$ cat config.mk
export PLATFORM = asap7
export DESIGN_NAME = as_jtag_master
export DESIGN_NICKNAME = d
export VERILOG_FILES = /design/src/rtl/as_jtag_master.sv
export SDC_FILE = /design/constraint.sdc
export NUM_CORES = 1
export LEC_CHECK = 0
export ABC_AREA = 1
export BUFFER_PORTS_ARGS = -buffer_cell BUFx4_ASAP7_75t_R
export CORE_MARGIN = 1
export CORE_UTILIZATION = 35
export CORNER = TC
export CTS_CLUSTER_DIAMETER = 30
export DETAILED_ROUTE_END_ITERATION = 12
export SETUP_SLACK_MARGIN = 15.0
export SYNTH_ARGS = -nofsm -noshare
export SYNTH_HDL_FRONTEND = slang
export SYNTH_SLANG_ARGS = --single-unit
$ cat constraint.sdc
# times in ps, capacitances in fF
create_clock -name clk_i -period 650 [get_ports clk_i]
set_input_delay 0 -clock clk_i [delete_from_list [all_inputs] [get_ports clk_i]]
set_output_delay 0 -clock clk_i [all_outputs]
set_load 1 [all_outputs]
$ cat src/rtl/as_jtag_master.sv
// JTAG TAP initiator: after reset it walks the TAP to Run-Test/Idle, then
// performs one IR scan plus one DR scan per request and returns to idle.
module as_jtag_master #(
  parameter int IR_WIDTH = 5,
  parameter int DR_WIDTH = 64,
  parameter int CLK_DIV  = 2
) (
  input  logic                          clk_i,
  input  logic                          rst_i,
  input  logic                          start_i,
  input  logic [IR_WIDTH-1:0]           ir_i,
  input  logic [DR_WIDTH-1:0]           dr_i,
  input  logic [$clog2(DR_WIDTH+1)-1:0] dr_len_i,
  output logic                          busy_o,
  output logic                          done_o,
  output logic                          err_o,
  output logic [DR_WIDTH-1:0]           dr_o,
  output logic                          tck_o,
  output logic                          tms_o,
  output logic                          tdi_o,
  output logic                          trst_o,
  input  logic                          tdo_i
);
  localparam int LEN_W = $clog2(DR_WIDTH+1);
  localparam int DRI_W = (DR_WIDTH > 1) ? $clog2(DR_WIDTH) : 1;
  localparam int IRI_W = (IR_WIDTH > 1) ? $clog2(IR_WIDTH) : 1;
  localparam int DIV_W = (CLK_DIV > 1) ? $clog2(CLK_DIV) : 1;

  typedef enum logic [2:0] {
    S_INIT, S_IDLE, S_IR_HDR, S_IR_SHIFT, S_IR_TAIL, S_DR_HDR, S_DR_SHIFT, S_DR_TAIL
  } state_t;

  state_t              state_q, state_d;
  logic [DIV_W-1:0]    div_q, div_d;
  logic                tck_q, tck_d, tms_q, tms_d, tdi_q, tdi_d, trst_q, trst_d;
  logic                busy_q, busy_d, done_q, done_d, err_q, err_d;
  logic [2:0]          seq_q, seq_d;
  logic [IRI_W-1:0]    ir_cnt_q, ir_cnt_d;
  logic [DRI_W-1:0]    dr_cnt_q, dr_cnt_d;
  logic [IR_WIDTH-1:0] ir_sh_q, ir_sh_d;
  logic [DR_WIDTH-1:0] dr_sh_q, dr_sh_d, dr_q, dr_d;
  logic [LEN_W-1:0]    len_q, len_d;
  logic                toggle, rise, fall, ir_last, dr_last, len_ok;
  logic [LEN_W-1:0]    dr_last_idx;

  // Request handshake: start_i is taken only in idle (busy_o=0); an accepted
  // request raises busy_o the next cycle and ends with done_o as busy_o drops.
  assign len_ok      = (dr_len_i != '0) && (dr_len_i <= LEN_W'(DR_WIDTH));
  assign toggle      = busy_q && !trst_q && (div_q == DIV_W'(CLK_DIV-1));
  assign rise        = toggle && !tck_q;
  assign fall        = toggle && tck_q;
  assign dr_last_idx = len_q - LEN_W'(1);
  assign ir_last     = (ir_cnt_q == IRI_W'(IR_WIDTH-1));
  assign dr_last     = (LEN_W'(dr_cnt_q) == dr_last_idx);

  always_ff @(posedge clk_i or negedge rst_i) begin
    if (!rst_i) begin
      state_q  <= S_INIT;
      div_q    <= '0;
      tck_q    <= 1'b0;
      tms_q    <= 1'b1;
      tdi_q    <= 1'b0;
      trst_q   <= 1'b1;
      busy_q   <= 1'b1;
      done_q   <= 1'b0;
      err_q    <= 1'b0;
      seq_q    <= '0;
      ir_cnt_q <= '0;
      dr_cnt_q <= '0;
      ir_sh_q  <= '0;
      dr_sh_q  <= '0;
      dr_q     <= '0;
      len_q    <= '0;
    end else begin
      state_q  <= state_d;
      div_q    <= div_d;
      tck_q    <= tck_d;
      tms_q    <= tms_d;
      tdi_q    <= tdi_d;
      trst_q   <= trst_d;
      busy_q   <= busy_d;
      done_q   <= done_d;
      err_q    <= err_d;
      seq_q    <= seq_d;
      ir_cnt_q <= ir_cnt_d;
      dr_cnt_q <= dr_cnt_d;
      ir_sh_q  <= ir_sh_d;
      dr_sh_q  <= dr_sh_d;
      dr_q     <= dr_d;
      len_q    <= len_d;
    end
  end

  always_comb begin
    state_d  = state_q;
    tck_d    = tck_q;
    tms_d    = tms_q;
    tdi_d    = tdi_q;
    trst_d   = 1'b0;
    busy_d   = busy_q;
    done_d   = 1'b0;
    err_d    = 1'b0;
    seq_d    = seq_q;
    ir_cnt_d = ir_cnt_q;
    dr_cnt_d = dr_cnt_q;
    ir_sh_d  = ir_sh_q;
    dr_sh_d  = dr_sh_q;
    dr_d     = dr_q;
    len_d    = len_q;
    // The divider holds off for the cycle in which trst is released.
    if (busy_q && !trst_q) div_d = toggle ? '0 : div_q + DIV_W'(1);
    else                   div_d = '0;
    if (toggle) tck_d = !tck_q;
    if (rise && state_q == S_DR_SHIFT) dr_d[dr_cnt_q] = tdo_i;

    // Each branch acts on the falling TCK edge that closes the current bit
    // and sets up tms/tdi for the next one.
    case (state_q)
      S_INIT: if (fall) begin
        if (seq_q == 3'd5) begin
          state_d = S_IDLE;
          busy_d  = 1'b0;
          tms_d   = 1'b0;
        end else begin
          seq_d = seq_q + 3'd1;
          tms_d = (seq_q < 3'd4);
        end
      end
      S_IDLE: if (start_i) begin
        if (len_ok) begin
          ir_sh_d = ir_i;
          dr_sh_d = dr_i;
          len_d   = dr_len_i;
          dr_d    = '0;
          busy_d  = 1'b1;
          seq_d   = '0;
          tms_d   = 1'b1;
          state_d = S_IR_HDR;
        end else begin
          err_d = 1'b1;
        end
      end
      S_IR_HDR: if (fall) begin
        if (seq_q == 3'd3) begin
          state_d  = S_IR_SHIFT;
          ir_cnt_d = '0;
          tms_d    = (IR_WIDTH == 1);
          tdi_d    = ir_sh_q[0];
          ir_sh_d  = ir_sh_q >> 1;
        end else begin
          seq_d = seq_q + 3'd1;
          tms_d = (seq_q == 3'd0);
        end
      end
      S_IR_SHIFT: if (fall) begin
        if (ir_last) begin
          state_d = S_IR_TAIL;
          seq_d   = '0;
          tms_d   = 1'b1;
          tdi_d   = 1'b0;
        end else begin
          ir_cnt_d = ir_cnt_q + IRI_W'(1);
          tms_d    = (ir_cnt_q == IRI_W'(IR_WIDTH-2));
          tdi_d    = ir_sh_q[0];
          ir_sh_d  = ir_sh_q >> 1;
        end
      end
      S_IR_TAIL: if (fall) begin
        if (seq_q == 3'd1) begin
          state_d = S_DR_HDR;
          seq_d   = '0;
          tms_d   = 1'b0;
        end else begin
          seq_d = 3'd1;
          tms_d = 1'b1;
        end
      end
      S_DR_HDR: if (fall) begin
        if (seq_q == 3'd1) begin
          state_d  = S_DR_SHIFT;
          dr_cnt_d = '0;
          tms_d    = (len_q == LEN_W'(1));
          tdi_d    = dr_sh_q[0];
          dr_sh_d  = dr_sh_q >> 1;
        end else begin
          seq_d = 3'd1;
          tms_d = 1'b0;
        end
      end
      S_DR_SHIFT: if (fall) begin
        if (dr_last) begin
          state_d = S_DR_TAIL;
          seq_d   = '0;
          tms_d   = 1'b1;
          tdi_d   = 1'b0;
        end else begin
          dr_cnt_d = dr_cnt_q + DRI_W'(1);
          tms_d    = (LEN_W'(dr_cnt_q) + LEN_W'(1) == dr_last_idx);
          tdi_d    = dr_sh_q[0];
          dr_sh_d  = dr_sh_q >> 1;
        end
      end
      S_DR_TAIL: if (fall) begin
        if (seq_q == 3'd1) begin
          state_d = S_IDLE;
          busy_d  = 1'b0;
          done_d  = 1'b1;
          tms_d   = 1'b0;
        end else begin
          seq_d = 3'd1;
          tms_d = 1'b0;
        end
      end
      default: state_d = S_INIT;
    endcase
  end

  assign busy_o = busy_q;
  assign done_o = done_q;
  assign err_o  = err_q;
  assign dr_o   = dr_q;
  assign tck_o  = tck_q;
  assign tms_o  = tms_q;
  assign tdi_o  = tdi_q;
  assign trst_o = trst_q;
endmodule
# Word-level counts from Yosys, hierarchy flattened
# Cells that the tools add are included.
[op_classes]
add_sub_neg = 6
order_cmp = 4
eq_ne = 37
muxes = 101
n_reduce_logical = 29
[ops]
columns = ["cell", "n"]
rows = [
  ["64-bit 2-to-1 mux", 10],
  ["64-bit one-hot mux with 3 select lines", 1],
  ["3-bit 2-to-1 mux", 33],
  ["64-bit bitwise mux", 1],
  ["2-bit inequality test, second input constant", 21],
  ["1-bit 2-to-1 mux", 37],
  ["5-bit 2-to-1 mux", 6],
  ["7-bit AND reduction", 4],
  ["6-bit 2-to-1 mux", 4],
  ["3-bit one-hot mux with 8 select lines", 1],
  ["3-bit one-hot mux with 7 select lines", 1],
  ["3-bit equality test, second input constant", 6],
  ["16-bit AND reduction", 1],
  ["5-bit one-hot mux with 3 select lines", 1],
  ["13-bit AND reduction", 1],
  ["3-bit by 2-bit equality test with 1-bit output, second input constant", 4],
  ["6-bit one-hot mux with 2 select lines", 1],
  ["5-bit AND reduction", 2],
  ["9-bit AND reduction", 1],
  ["3-bit nonzero test", 3],
  ["1-bit one-hot mux with 8 select lines", 1],
  ["6-bit by 1-bit adder with 7-bit output, second input constant", 1],
  ["6-bit by 7-bit equality test with 1-bit output", 1],
  ["7-bit by 1-bit equality test with 1-bit output, second input constant", 1],
  ["23 further kinds", 34],
]
[word_totals]
reg_bits = 163
out_inout_bits = 71

# Longest topological paths before layout
# Gate-level depths: netlist (run 1).
[depth]
depth_word = 9
mapped_depth = 13
ltp_nobuf = 11

# Worst setup path before layout (run 1)
# No wires, ideal clock.
[synth_timing]
kind = "register to register"
from = "register len_q[3]"
to = "register dr_sh_q[43]"
arrival_time_ps = 338.4
required_ps = 626.0
setup_slack_ps = 287.6
path_stages_with_launch = 12
synth_period_minus_slack_ps = 362.4
cell_sequence = "DFFASRHQNx1 > NAND2x2 > NOR2x1 > NAND2x1 > NAND2x1 > NAND2x1 > NOR2x1 > NAND3x1 > OAI21x1 > BUFx3 > BUFx4f > AOI21x1"
[synth_between]
elab_chain_len = 4
[synth_lines]
columns = ["element", "line", "source"]
rows = [
  ["from (decl)", "42", "logic [LEN_W-1:0] len_q, len_d;"],
  ["from (signal assigned)", "90", "len_q <= len_d;"],
  ["7-bit by 1-bit subtractor with 7-bit output", "52", "assign dr_last_idx = len_q - LEN_W'(1);"],
  ["6-bit by 7-bit equality test with 1-bit output", "54", "assign dr_last = (LEN_W'(dr_cnt_q) == dr_last_idx);"],
  ["2-bit inequality test (no source line)", "-", ""],
  ["7-bit AND reduction (no source line)", "-", ""],
  ["to (signal assigned)", "88", "dr_sh_q <= dr_sh_d;"],
  ["to (decl)", "41", "logic [DR_WIDTH-1:0] dr_sh_q, dr_sh_d, dr_q, dr_d;"],
]
# Every way passes these cells.
# A chain may end at the register's enable or synchronous reset.

# Worst setup path in the final report (run 1)
[layout_timing]
from = "register state_q[1]"
to = "register dr_sh_q[35]"
[layout_between]
elab_chain_len = 3
[layout_lines]
columns = ["element", "line", "source"]
rows = [
  ["from (decl)", "33", "state_t state_q, state_d;"],
  ["from (signal assigned)", "75", "state_q <= state_d;"],
  ["3-bit equality test or 3-bit by 1-bit equality test with 1-bit output (tied branches)", "118", "case (state_q)"],
  ["2-bit inequality test (no source line) or 3-bit nonzero test (tied branches)", "-", ""],
  ["7-bit AND reduction (no source line)", "-", ""],
]
# Several ways; a longest one is shown, not always the timed one.

==> results of run 1 <==
area by class of cell:
type	instances	area share [%]
clock buffers	21	2.06
clock inverters	11	0.491
inverters	134	3.05
multi-input cells	751	38.4
flip-flops and latches	163	32.0
well taps	150	2.27
tie cells	164	3.72
repair buffers	411	18.0
power breakdown:
part	total, uW	internal, uW	leakage (uW)	switching, uW
logic	657	284	0.115	373
registers	479	385	0.0270	93.0
clock network	255	132	0.00692	123
total	1390	802	0.149	589
per-layer routing:
metal | global-route usage [%] | vias up | wire [um]
M1 | - | 4505 | -
M2 | 19.3 | 6432 | 1370
M5 | 2.18 | 0 | 90
M6 | 0 | 0 | 0
M7 | 0 | - | 0
M3 | 16.9 | 533 | 1730
M4 | 2.15 | 106 | 248
synthesized netlist by cell type (all sizes together), types with 2 or more instances:
library cell,instances
NOR2,177
AO21,133
XOR2,10
AND3,72
OA21,20
OR3,60
NOR3,7
NAND3,12
INV,134
XNOR2,2
AOI21,101
AND4,3
BUF,66
DFFASRHQN,163
AND2,28
OAI21,34
NAND2,84
OAI22,3
cell families (layout without fill, tap and decap cells):
family / count (synthesis) / after routing / synth area share, %
simple gates: 445 / 445 / 28.2
flops: 163 / 163 / 41.7
buf+inv: 200 / 577 / 8.23
xor+xnor: 12 / 12 / 1.30
compound gates: 294 / 294 / 20.5
other cells: 2 / 164 / 0.0591
metrics by stage:
step	worst slack [ps]	hold slack, ps	utilization, %	area, um2
after global placement	176	20.1	40.8	169
after floorplan	288	-26.7	-	155
after CTS	166	0.929	46.3	192
after global routing	115	1.64	46.4	193
final	142	8.50	46.4	193
after detailed placement	169	21.0	40.8	169
what timing repair did:
action,CTS,global route
hold buffers,247,6
setup buffers,0,0
endpoints found under the hold margin,147,8
endpoints found under the setup margin,0,0
cell usage in the layout (no fill, tap or decap), drive strengths merged:
master / netlist / layout
BUF: 66 / 432
NOR2: 177 / 177
DFFASRHQN: 163 / 163
TIEHI: 1 / 163
INV: 134 / 145
AO21: 133 / 133
AOI21: 101 / 101
NAND2: 84 / 84
AND3: 72 / 72
OR3: 60 / 60
OAI21: 34 / 34
AND2: 28 / 28
OA21: 20 / 20
NAND3: 12 / 12
XOR2: 10 / 10
NOR3: 7 / 7
AND4: 3 / 3
OAI22: 3 / 3
XNOR2: 2 / 2
OR2: 1 / 1
OR4: 1 / 1
OA211: 1 / 1
AOI211: 1 / 1
AO221: 1 / 1
TIELO: 1 / 1
final timing paths:
path | from | cells past startpoint | endpoint
setup / recovery | state_q[1] | 10 | dr_sh_q[35]
max in group asynchronous | rst_i | 7 | trst_o
hold reg to reg | dr_sh_q[57] | 1 | dr_sh_q[57]
hold / removal | dr_i[8] | 7 | dr_sh_q[8]
min in group asynchronous | rst_i | 7 | dr_o[20]
setup reg to reg | state_q[1] | 10 | dr_sh_q[35]
critical path: stages, from the launching register on:
cell	delay, ps
DFFASRHQNx1	98
INVx2	35
NAND2x1	32
NOR2x2	33
NOR2x1	38
BUFx6f	57
NOR2x1	36
AO21x1	30
BUFx2	22
NOR2x1	13
AOI21x1	13
sequential cells by signal (all words and copies together) (netlist names), 3 cells and up:
| register | flops |
|---|---|
| ir_cnt_q | 3 |
| dr_o | 64 |
| len_q | 7 |
| state_q | 3 |
| seq_q | 3 |
| dr_sh_q | 64 |
| dr_cnt_q | 6 |
| ir_sh_q | 5 |
==> impl_metrics.py, run 1 <==
metrics = {
    "die": {
        "core_um2": 416,
        "dieArea_um2": 509,
        "dieHeight_um": 22.6,
        "io_pins": 151,
        "rows": 75,
        "die_w_um": 22.6,
        "start_util_pct": 35.6,
    },
    "placement": {
        "dp.cells": 1520,
        "gp_congestion": 0.562,
        "dp_hpwl_mm": 2.33,
        "io_buffers": 150,
    },
    "pwr": {
        "powerDensity_nw_per_um2": 7210,
        "leakage_uw": 0.149,
        "ir_drop_uv": 3960,
        "power.total_uw": 1390,
    },
    "run_status": {
        "status": "finished clean",
    },
    "timing": {
        "hold_viol_final": 0,
        "max_slew_margin_pct": 1.59,
        "rsz0062_at_grt": "no",
        "fin_setup_tns_ps": 0,
        "worst_pin_slew_ps": 315,
        "maxSlewViolCount": 0,
        "fmax_mhz": 1970,
        "finalSetupViolCount": 0,
        "finalCritPeriodShare_pct": 78.1,
        "period_minus_slack_ps": 508,
        "clock_skew_ps": 9.94,
    },
    "logic_synthesis": {
        "ys_ff_latch": 163,
        "postSynthAreaPerCell_um2": 0.133,
        "synthCells": 1116,
        "synthArstFlopShare_pct": 100,
        "synth_top_area_share_pct": 41.7,
        "synth_cell_types": 33,
        "synthFlopType": "DFFASRHQNx1",
        "yosys.area.top_type": "DFFASRHQNx1",
        "yosys-top-cells-area": "DFFASRHQNx1 (42%), NOR2x1 (9.2%), AOI21x1 (8.0%)",
        "syn-cell-area_um2": 148,
        "yosysSeqAreaShare_pct": 41.7,
        "ys.warnings.count": 1,
    },
    "run": {
        "drv_cap": 0,
    },
    "detailed_routing": {
        "vias_per_cell": 6.41,
        "ant_nets": 0,
        "dr.pass1.iters": 4,
        "wl_mm": 3.43,
        "via_count": 11600,
        "drc": 0,
        "wl_per_cell_um": 1.90,
        "drt_iter0_drc": 229,
    },
    "final_layout": {
        "drive_gt1_share_pct": 32.1,
        "nets": 1722,
        "regArea_um2": 61.8,
        "area_growth_syn_to_layout_pct": 30.3,
        "stdcell_count": 1805,
        "multi_input_area_um2": 74.0,
        "diodes": 0,
        "fillCellCount": 2146,
    },
    "cts": {
        "cts_tree": "done",
        "h-tree-depth": 4,
        "cts_root_buffer": "BUFx4",
        "cts_buffer_depth": 2,
        "clk_pin_slew_worst_paths_ps": 19,
        "clk_latency_ps": 92,
        "cts_buffers": 17,
        "cts_sinks": 163,
    },
    "critical_path": {
        "critPathArrivalTime_ps": 586,
        "worst_ep_required_time_ps": 728,
        "cp-end-kind": "register",
        "critical_path.max_fanout": 128,
        "cp-start-kind": "register",
        "path_class": "register to register",
        "r2r_setup_slack_ps": 142,
    },
    "global_routing": {
        "grt_usage_pct": 8.30,
        "first_global_vias": 11000,
        "grt_max_degree": 129,
        "grt_overflow": 0,
        "grt_pass1_wl_mm": 5.47,
    },
    "worst_hold_path": {
        "hold_class": "input pin to register",
    },
}
Note: power is estimated with default switching activity, not from simulation.
==> inputs of run 2 (changes only) <==
==> constraint.sdc (replaced) <==
# times in ps, capacitances in fF
create_clock -name clk_i -period 520 [get_ports clk_i]
set_input_delay 0 -clock clk_i [delete_from_list [all_inputs] [get_ports clk_i]]
set_output_delay 0 -clock clk_i [all_outputs]
set_load 1 [all_outputs]
==> run 2 against run 1 <==
  * The flow now finishes with violations (slew limit, setup timing)
  * Worst hold slack worse by 0.26 ps
  * Critical path type unchanged
  * Largest cell class unchanged
  * Sequential share of layout area is 0.13 points lower
  * Routed wire length is 1.3% lower
  * Core utilization is 0.19 points higher
  * Non-clock buffer count is 6 lower
  * Fmax is 2.8% lower
  * Clock skew is 3.4 ps lower
  * Clock power is 35% higher
==> impl_metrics.py, run 2 (synthesis results as in run 1) <==
metrics = {
    "timing": {
        "clock_skew_ps": 6.58,
        "maxSlewViolCount": 75,
        "max_slew_margin_pct": -29.5,
        "hold_slack_ps": 8.23,
        "finalSetupViolCount": 2,
        "fin_setup_tns_ps": -2.94,
        "rsz0062_at_grt": "no",
        "hold_viol_final": 0,
        "fmax_mhz": 1910,
        "worst_pin_slew_ps": 414,
        "finalCritPeriodShare_pct": 100,
        "period_minus_slack_ps": 523,
        "fin_ws_ps": -2.59,
    },
    "placement": {
        "dp_hpwl_mm": 2.30,
        "dp.cells": 1520,
        "gp_congestion": 0.548,
        "io_buffers": 150,
        "placed_area_um2": 170,
    },
    "detailed_routing": {
        "wl_mm": 3.39,
        "ant_nets": 0,
        "wl_per_cell_um": 1.88,
        "dr.pass1.iters": 4,
        "m2_length_mm": 1.34,
        "drc": 0,
        "via_count": 11500,
        "m4RoutedLength_um": 250,
        "vias_per_cell": 6.40,
        "wl_m3_mm": 1.69,
        "drt_iter0_drc": 215,
    },
    "final_layout": {
        "area_growth_syn_to_layout_pct": 30.8,
        "nets": 1716,
        "fillCellCount": 2144,
        "final_util_pct": 46.6,
        "stdcell_count": 1799,
        "fin_area_um2": 194,
        "layout_commonest_cell": "BUFx2",
        "diodes": 0,
        "drive_gt1_share_pct": 31.8,
        "final_cell_mix": "BUFx2 (246), DFFASRHQNx1 (163), TIEHIx1 (163)",
    },
    "die": {
        "dieHeight_um": 22.6,
        "io_pins": 151,
        "start_util_pct": 35.6,
        "rows": 75,
        "dieArea_um2": 509,
        "core_um2": 416,
        "die_w_um": 22.6,
    },
    "pwr": {
        "switching_share_pct": 41.1,
        "p_sw_uw": 730,
        "p_seq_share_pct": 33.5,
        "powerDensity_nw_per_um2": 9180,
        "intPower_uw": 1050,
        "comb_power_share_pct": 47.2,
        "ir_drop_uv": 5470,
        "clockPowerShare_pct": 19.3,
        "leakage_uw": 0.151,
    },
    "run_status": {
        "violations": "slew limit, setup timing",
        "status": "complete, but fails checks",
    },
    "cts": {
        "clk_pin_slew_worst_paths_ps": 18,
        "ctsHoldBuffers": 246,
        "cts_root_buffer": "BUFx4",
        "cts_buffer_depth": 2,
        "cts_tree": "done",
        "h-tree-depth": 4,
        "clk_latency_ps": 88,
        "cts_sinks": 163,
        "cts_setup_buffers": 0,
        "cts_buffers": 17,
    },
    "global_routing": {
        "grt_max_degree": 130,
        "grt_pass1_wl_mm": 5.45,
        "grt_usage_pct": 8.24,
        "first_global_vias": 11000,
        "grt_overflow": 0,
    },
    "critical_path": {
        "critPathSlowestCell": "DFFASRHQNx1",
        "crit_buf_inv": 2,
        "worstReg2RegStart": "state_q[0]",
        "cp_top_family": "simple AND/OR/NAND/NOR gates",
        "r2r_end": "dr_sh_q[36]",
        "cp-end-kind": "register",
        "worstPathCellList": "NAND2x1 > NOR2x2 > NOR2x1 > BUFx10 > NOR2x1 > AO21x1 > BUFx2 > NOR2x1 > AOI21x1",
        "path_class": "register to register",
        "r2r_setup_slack_ps": -3,
        "worst_ep_required_time_ps": 597,
        "cpMostUsedCell": "NOR2x1",
        "critPathArrivalTime_ps": 599,
        "cp-start-kind": "register",
        "r2r_cells": 9,
        "critical_path.max_fanout": 129,
        "slowest_delay_ps": 94,
    },
    "worst_hold_path": {
        "min-delay-start": "dr_i[11]",
        "hold_class": "input pin to register",
        "holdPathEnd": "dr_sh_q[11]",
        "min_path_cells": 7,
    },
    "run": {
        "drv_cap": 0,
    },
}
run 2: worst min-delay path: cells and delay by family:
kind                   cells  cell delay [ps]
AO/OA/AOI/OAI              2               26
buffers and inverters      4               76
AND/OR/NAND/NOR            1                9
run 2: final cells by class:
type	instances	area (um2)	area share [%]
Sequential cell	163	61.8	31.9
Timing Repair Buffer	405	35.1	18.1
Multi-Input combinational cell	751	74.0	38.2
Tie cell	164	7.17	3.70
Clock inverter	8	0.744	0.384
Inverter	134	5.88	3.03
Clock buffer	24	4.71	2.43
Tap cell	150	4.37	2.26
run 2: power by group through the flow:
stage               registers (uW)  clock network [uW]  logic [uW]
finish                         595                 343         840
global route                   603                 362         886
CTS                            596                 350         837
detailed placement             603                   0         784
global placement               603                   0         776
floorplan                      578                   0         725
run 2: how the worst max path moves through the flow:
stage	from	to	depth (start not counted)
floorplan	len_q[3]	dr_sh_q[43]	11
global placement	len_q[1]	dr_sh_q[28]	10
detailed placement	len_q[1]	dr_sh_q[28]	10
CTS	state_q[0]	dr_sh_q[63]	11
global route	state_q[0]	dr_sh_q[63]	11
finish	state_q[0]	dr_sh_q[36]	9
run 2: routing by layer:
metal / vias up / GRT usage (%) / share of wire, %
M7: - / 0 / 0
M6: 0 / 0 / 0
M5: 0 / 2.35 / 3.1
M4: 113 / 1.90 / 7.4
M3: 552 / 16.5 / 50
M2: 6361 / 19.5 / 40
M1: 4493 / - / -
run 2: per-stage QoR:
| step | power (uW) | setup WS (ps) |
|---|---|---|
| floorplan | 1300 | 158 |
| global placement | 1380 | 92.2 |
| detailed placement | 1390 | 85.7 |
| CTS | 1780 | 75.4 |
| global route | 1850 | 17.8 |
| finish | 1780 | -2.59 |
==> inputs of run 3 (changes only) <==
==> constraint.sdc (replaced) <==
# times in ps, capacitances in fF
create_clock -name clk_i -period 445 [get_ports clk_i]
set_input_delay 0 -clock clk_i [delete_from_list [all_inputs] [get_ports clk_i]]
set_output_delay 0 -clock clk_i [all_outputs]
set_load 1 [all_outputs]
==> run 3 against run 2 <==
  * The run now ends clean
  * Worst hold slack lost 3.6 ps
  * Critical path depth increased by 1
  * Clock power is 16% higher
  * First-iteration DRC count decreased by 2.8%
  * Critical endpoint is now dr_sh_q[22]
  * Largest cell class unchanged
  * Largest power group unchanged
==> impl_metrics.py, run 3 (synthesis results as in run 1) <==
metrics = {
    "run_status": {
        "status": "finished clean",
    },
    "cts": {
        "cts_tree": "done",
        "cts_buffers": 17,
        "cts_buffer_depth": 2,
        "cts_sinks": 163,
        "clk_latency_ps": 95,
        "clk_pin_slew_worst_paths_ps": 19,
        "cts_root_buffer": "BUFx4",
        "h-tree-depth": 4,
    },
    "global_routing": {
        "grtUsagem4_pct": 2.46,
        "grt_pass1_wl_mm": 5.48,
        "grt_usage_pct": 8.28,
        "grt_max_degree": 131,
        "busiest_layer": "M2",
        "use_m2_pct": 19.5,
        "m3_usage_pct": 16.4,
        "grt_overflow": 0,
        "first_global_vias": 10800,
    },
    "placement": {
        "dp_hpwl_mm": 2.36,
        "gp_congestion": 0.556,
        "io_buffers": 150,
    },
    "final_layout": {
        "layout_commonest_cell": "BUFx2",
        "fillCellCount": 2134,
        "drive_gt1_share_pct": 34.0,
        "nets": 1769,
        "diodes": 0,
        "final_cell_mix": "BUFx2 (266), DFFASRHQNx1 (163), TIEHIx1 (163)",
        "area_growth_syn_to_layout_pct": 33.6,
    },
    "critical_path": {
        "r2r_end": "dr_sh_q[22]",
        "slowest_delay_ps": 69,
        "worstReg2RegStart": "seq_q[0]",
        "worst_ep_required_time_ps": 511,
        "cp_top_family": "simple AND/OR/NAND/NOR gates",
        "path_class": "register to register",
        "cp-end-kind": "register",
        "r2r_cells": 10,
        "critical_path.max_fanout": 39,
        "critical_path_depth": 10,
        "crit_buf_inv": 3,
        "critPathSlowestCell": "DFFASRHQNx1",
        "worstPathCellList": "INVx1 > AND3x1 > INVx1 > NAND2x1 > NAND2x1 > OR3x1 > NOR2x1 > OAI21x1 > BUFx6f > AOI21x1",
        "r2r_setup_slack_ps": 31,
        "cp-start-kind": "register",
        "critPathArrivalTime_ps": 480,
    },
    "timing": {
        "maxSlewViolCount": 0,
        "hold_slack_ps": 4.64,
        "fin_setup_tns_ps": 0,
        "clock_skew_ps": 12.4,
        "worst_pin_slew_ps": 284,
        "period_minus_slack_ps": 414,
        "max_slew_margin_pct": 11.1,
        "hold_viol_final": 0,
        "fmax_mhz": 2420,
        "finalSetupViolCount": 0,
        "rsz0062_at_grt": "no",
        "finalCritPeriodShare_pct": 93.0,
    },
    "run": {
        "drv_cap": 0,
    },
    "pwr": {
        "leakage_uw": 0.156,
        "powerDensity_nw_per_um2": 10600,
        "ir_drop_uv": 3410,
        "power.total_uw": 2100,
    },
    "detailed_routing": {
        "wl_mm": 3.43,
        "wl_per_cell_um": 1.85,
        "drc": 0,
        "dr.pass1.iters": 4,
        "vias_per_cell": 6.31,
        "drt_iter0_drc": 209,
        "via_count": 11700,
        "ant_nets": 0,
    },
    "die": {
        "rows": 75,
        "start_util_pct": 35.6,
        "dieArea_um2": 509,
        "io_pins": 151,
        "dieHeight_um": 22.6,
        "core_um2": 416,
        "die_w_um": 22.6,
    },
    "worst_hold_path": {
        "holdPathEnd": "dr_sh_q[6]",
        "min-delay-start": "dr_i[6]",
        "min_path_cells": 7,
        "hold_class": "input pin to register",
    },
}
run 3: layout make-up:
class / instances / area (um2) / area share (%)
clock buffers: 24 / 4.64 / 2.34
clock inverters: 8 / 0.933 / 0.472
inverters: 134 / 5.88 / 2.97
multi-input cells: 751 / 74.0 / 37.4
flip-flops and latches: 163 / 61.8 / 31.2
well taps: 150 / 4.37 / 2.21
tie cells: 164 / 7.17 / 3.63
repair buffers: 458 / 39.1 / 19.7
run 3: worst reg2reg max path: stages (launching register included):
cell	delay [ps]
DFFASRHQNx1	69
INVx1	30
AND3x1	46
INVx1	29
NAND2x1	29
NAND2x1	12
OR3x1	29
NOR2x1	15
OAI21x1	23
BUFx6f	39
AOI21x1	65
run 3: layer usage:
metal / share of wire (%) / wire, um
M2: 40 / 1360
M3: 49 / 1700
M4: 7.8 / 269
M5: 2.9 / 100
M6: 0 / 0
M7: 0 / 0
run 3: worst max-delay path by stage:
stage	slack (ps)	end	start
floorplan	83	dr_sh_q[43]	len_q[3]
global placement	34	dr_sh_q[59]	len_q[0]
detailed placement	28	dr_sh_q[59]	len_q[0]
CTS	31	dr_sh_q[59]	len_q[0]
global route	18	dr_sh_q[59]	len_q[1]
finish	31	dr_sh_q[22]	seq_q[0]
run 3: stage by stage:
stage	util (%)	area (um2)	setup WS (ps)	instances
floorplan	-	155	82.6	1278
global placement	41.4	172	34.2	1547
detailed placement	41.4	172	27.6	1547
CTS	47.1	196	30.7	1825
global route	47.6	198	17.8	1852
finish	47.6	198	31.3	1852
run 3: power breakdown:
part | total (uW) | switching, uW | internal, uW
registers | 682 | 119 | 563
logic | 1020 | 570 | 450
clock network | 398 | 175 | 223
total | 2100 | 864 | 1240
run 3: timing repair:
item | 4_1_cts | 5_1_grt
setup buffers | 0 | 7
hold buffers | 246 | 20
hold endpoints to repair | 161 | 20
setup endpoints to repair | 0 | 22
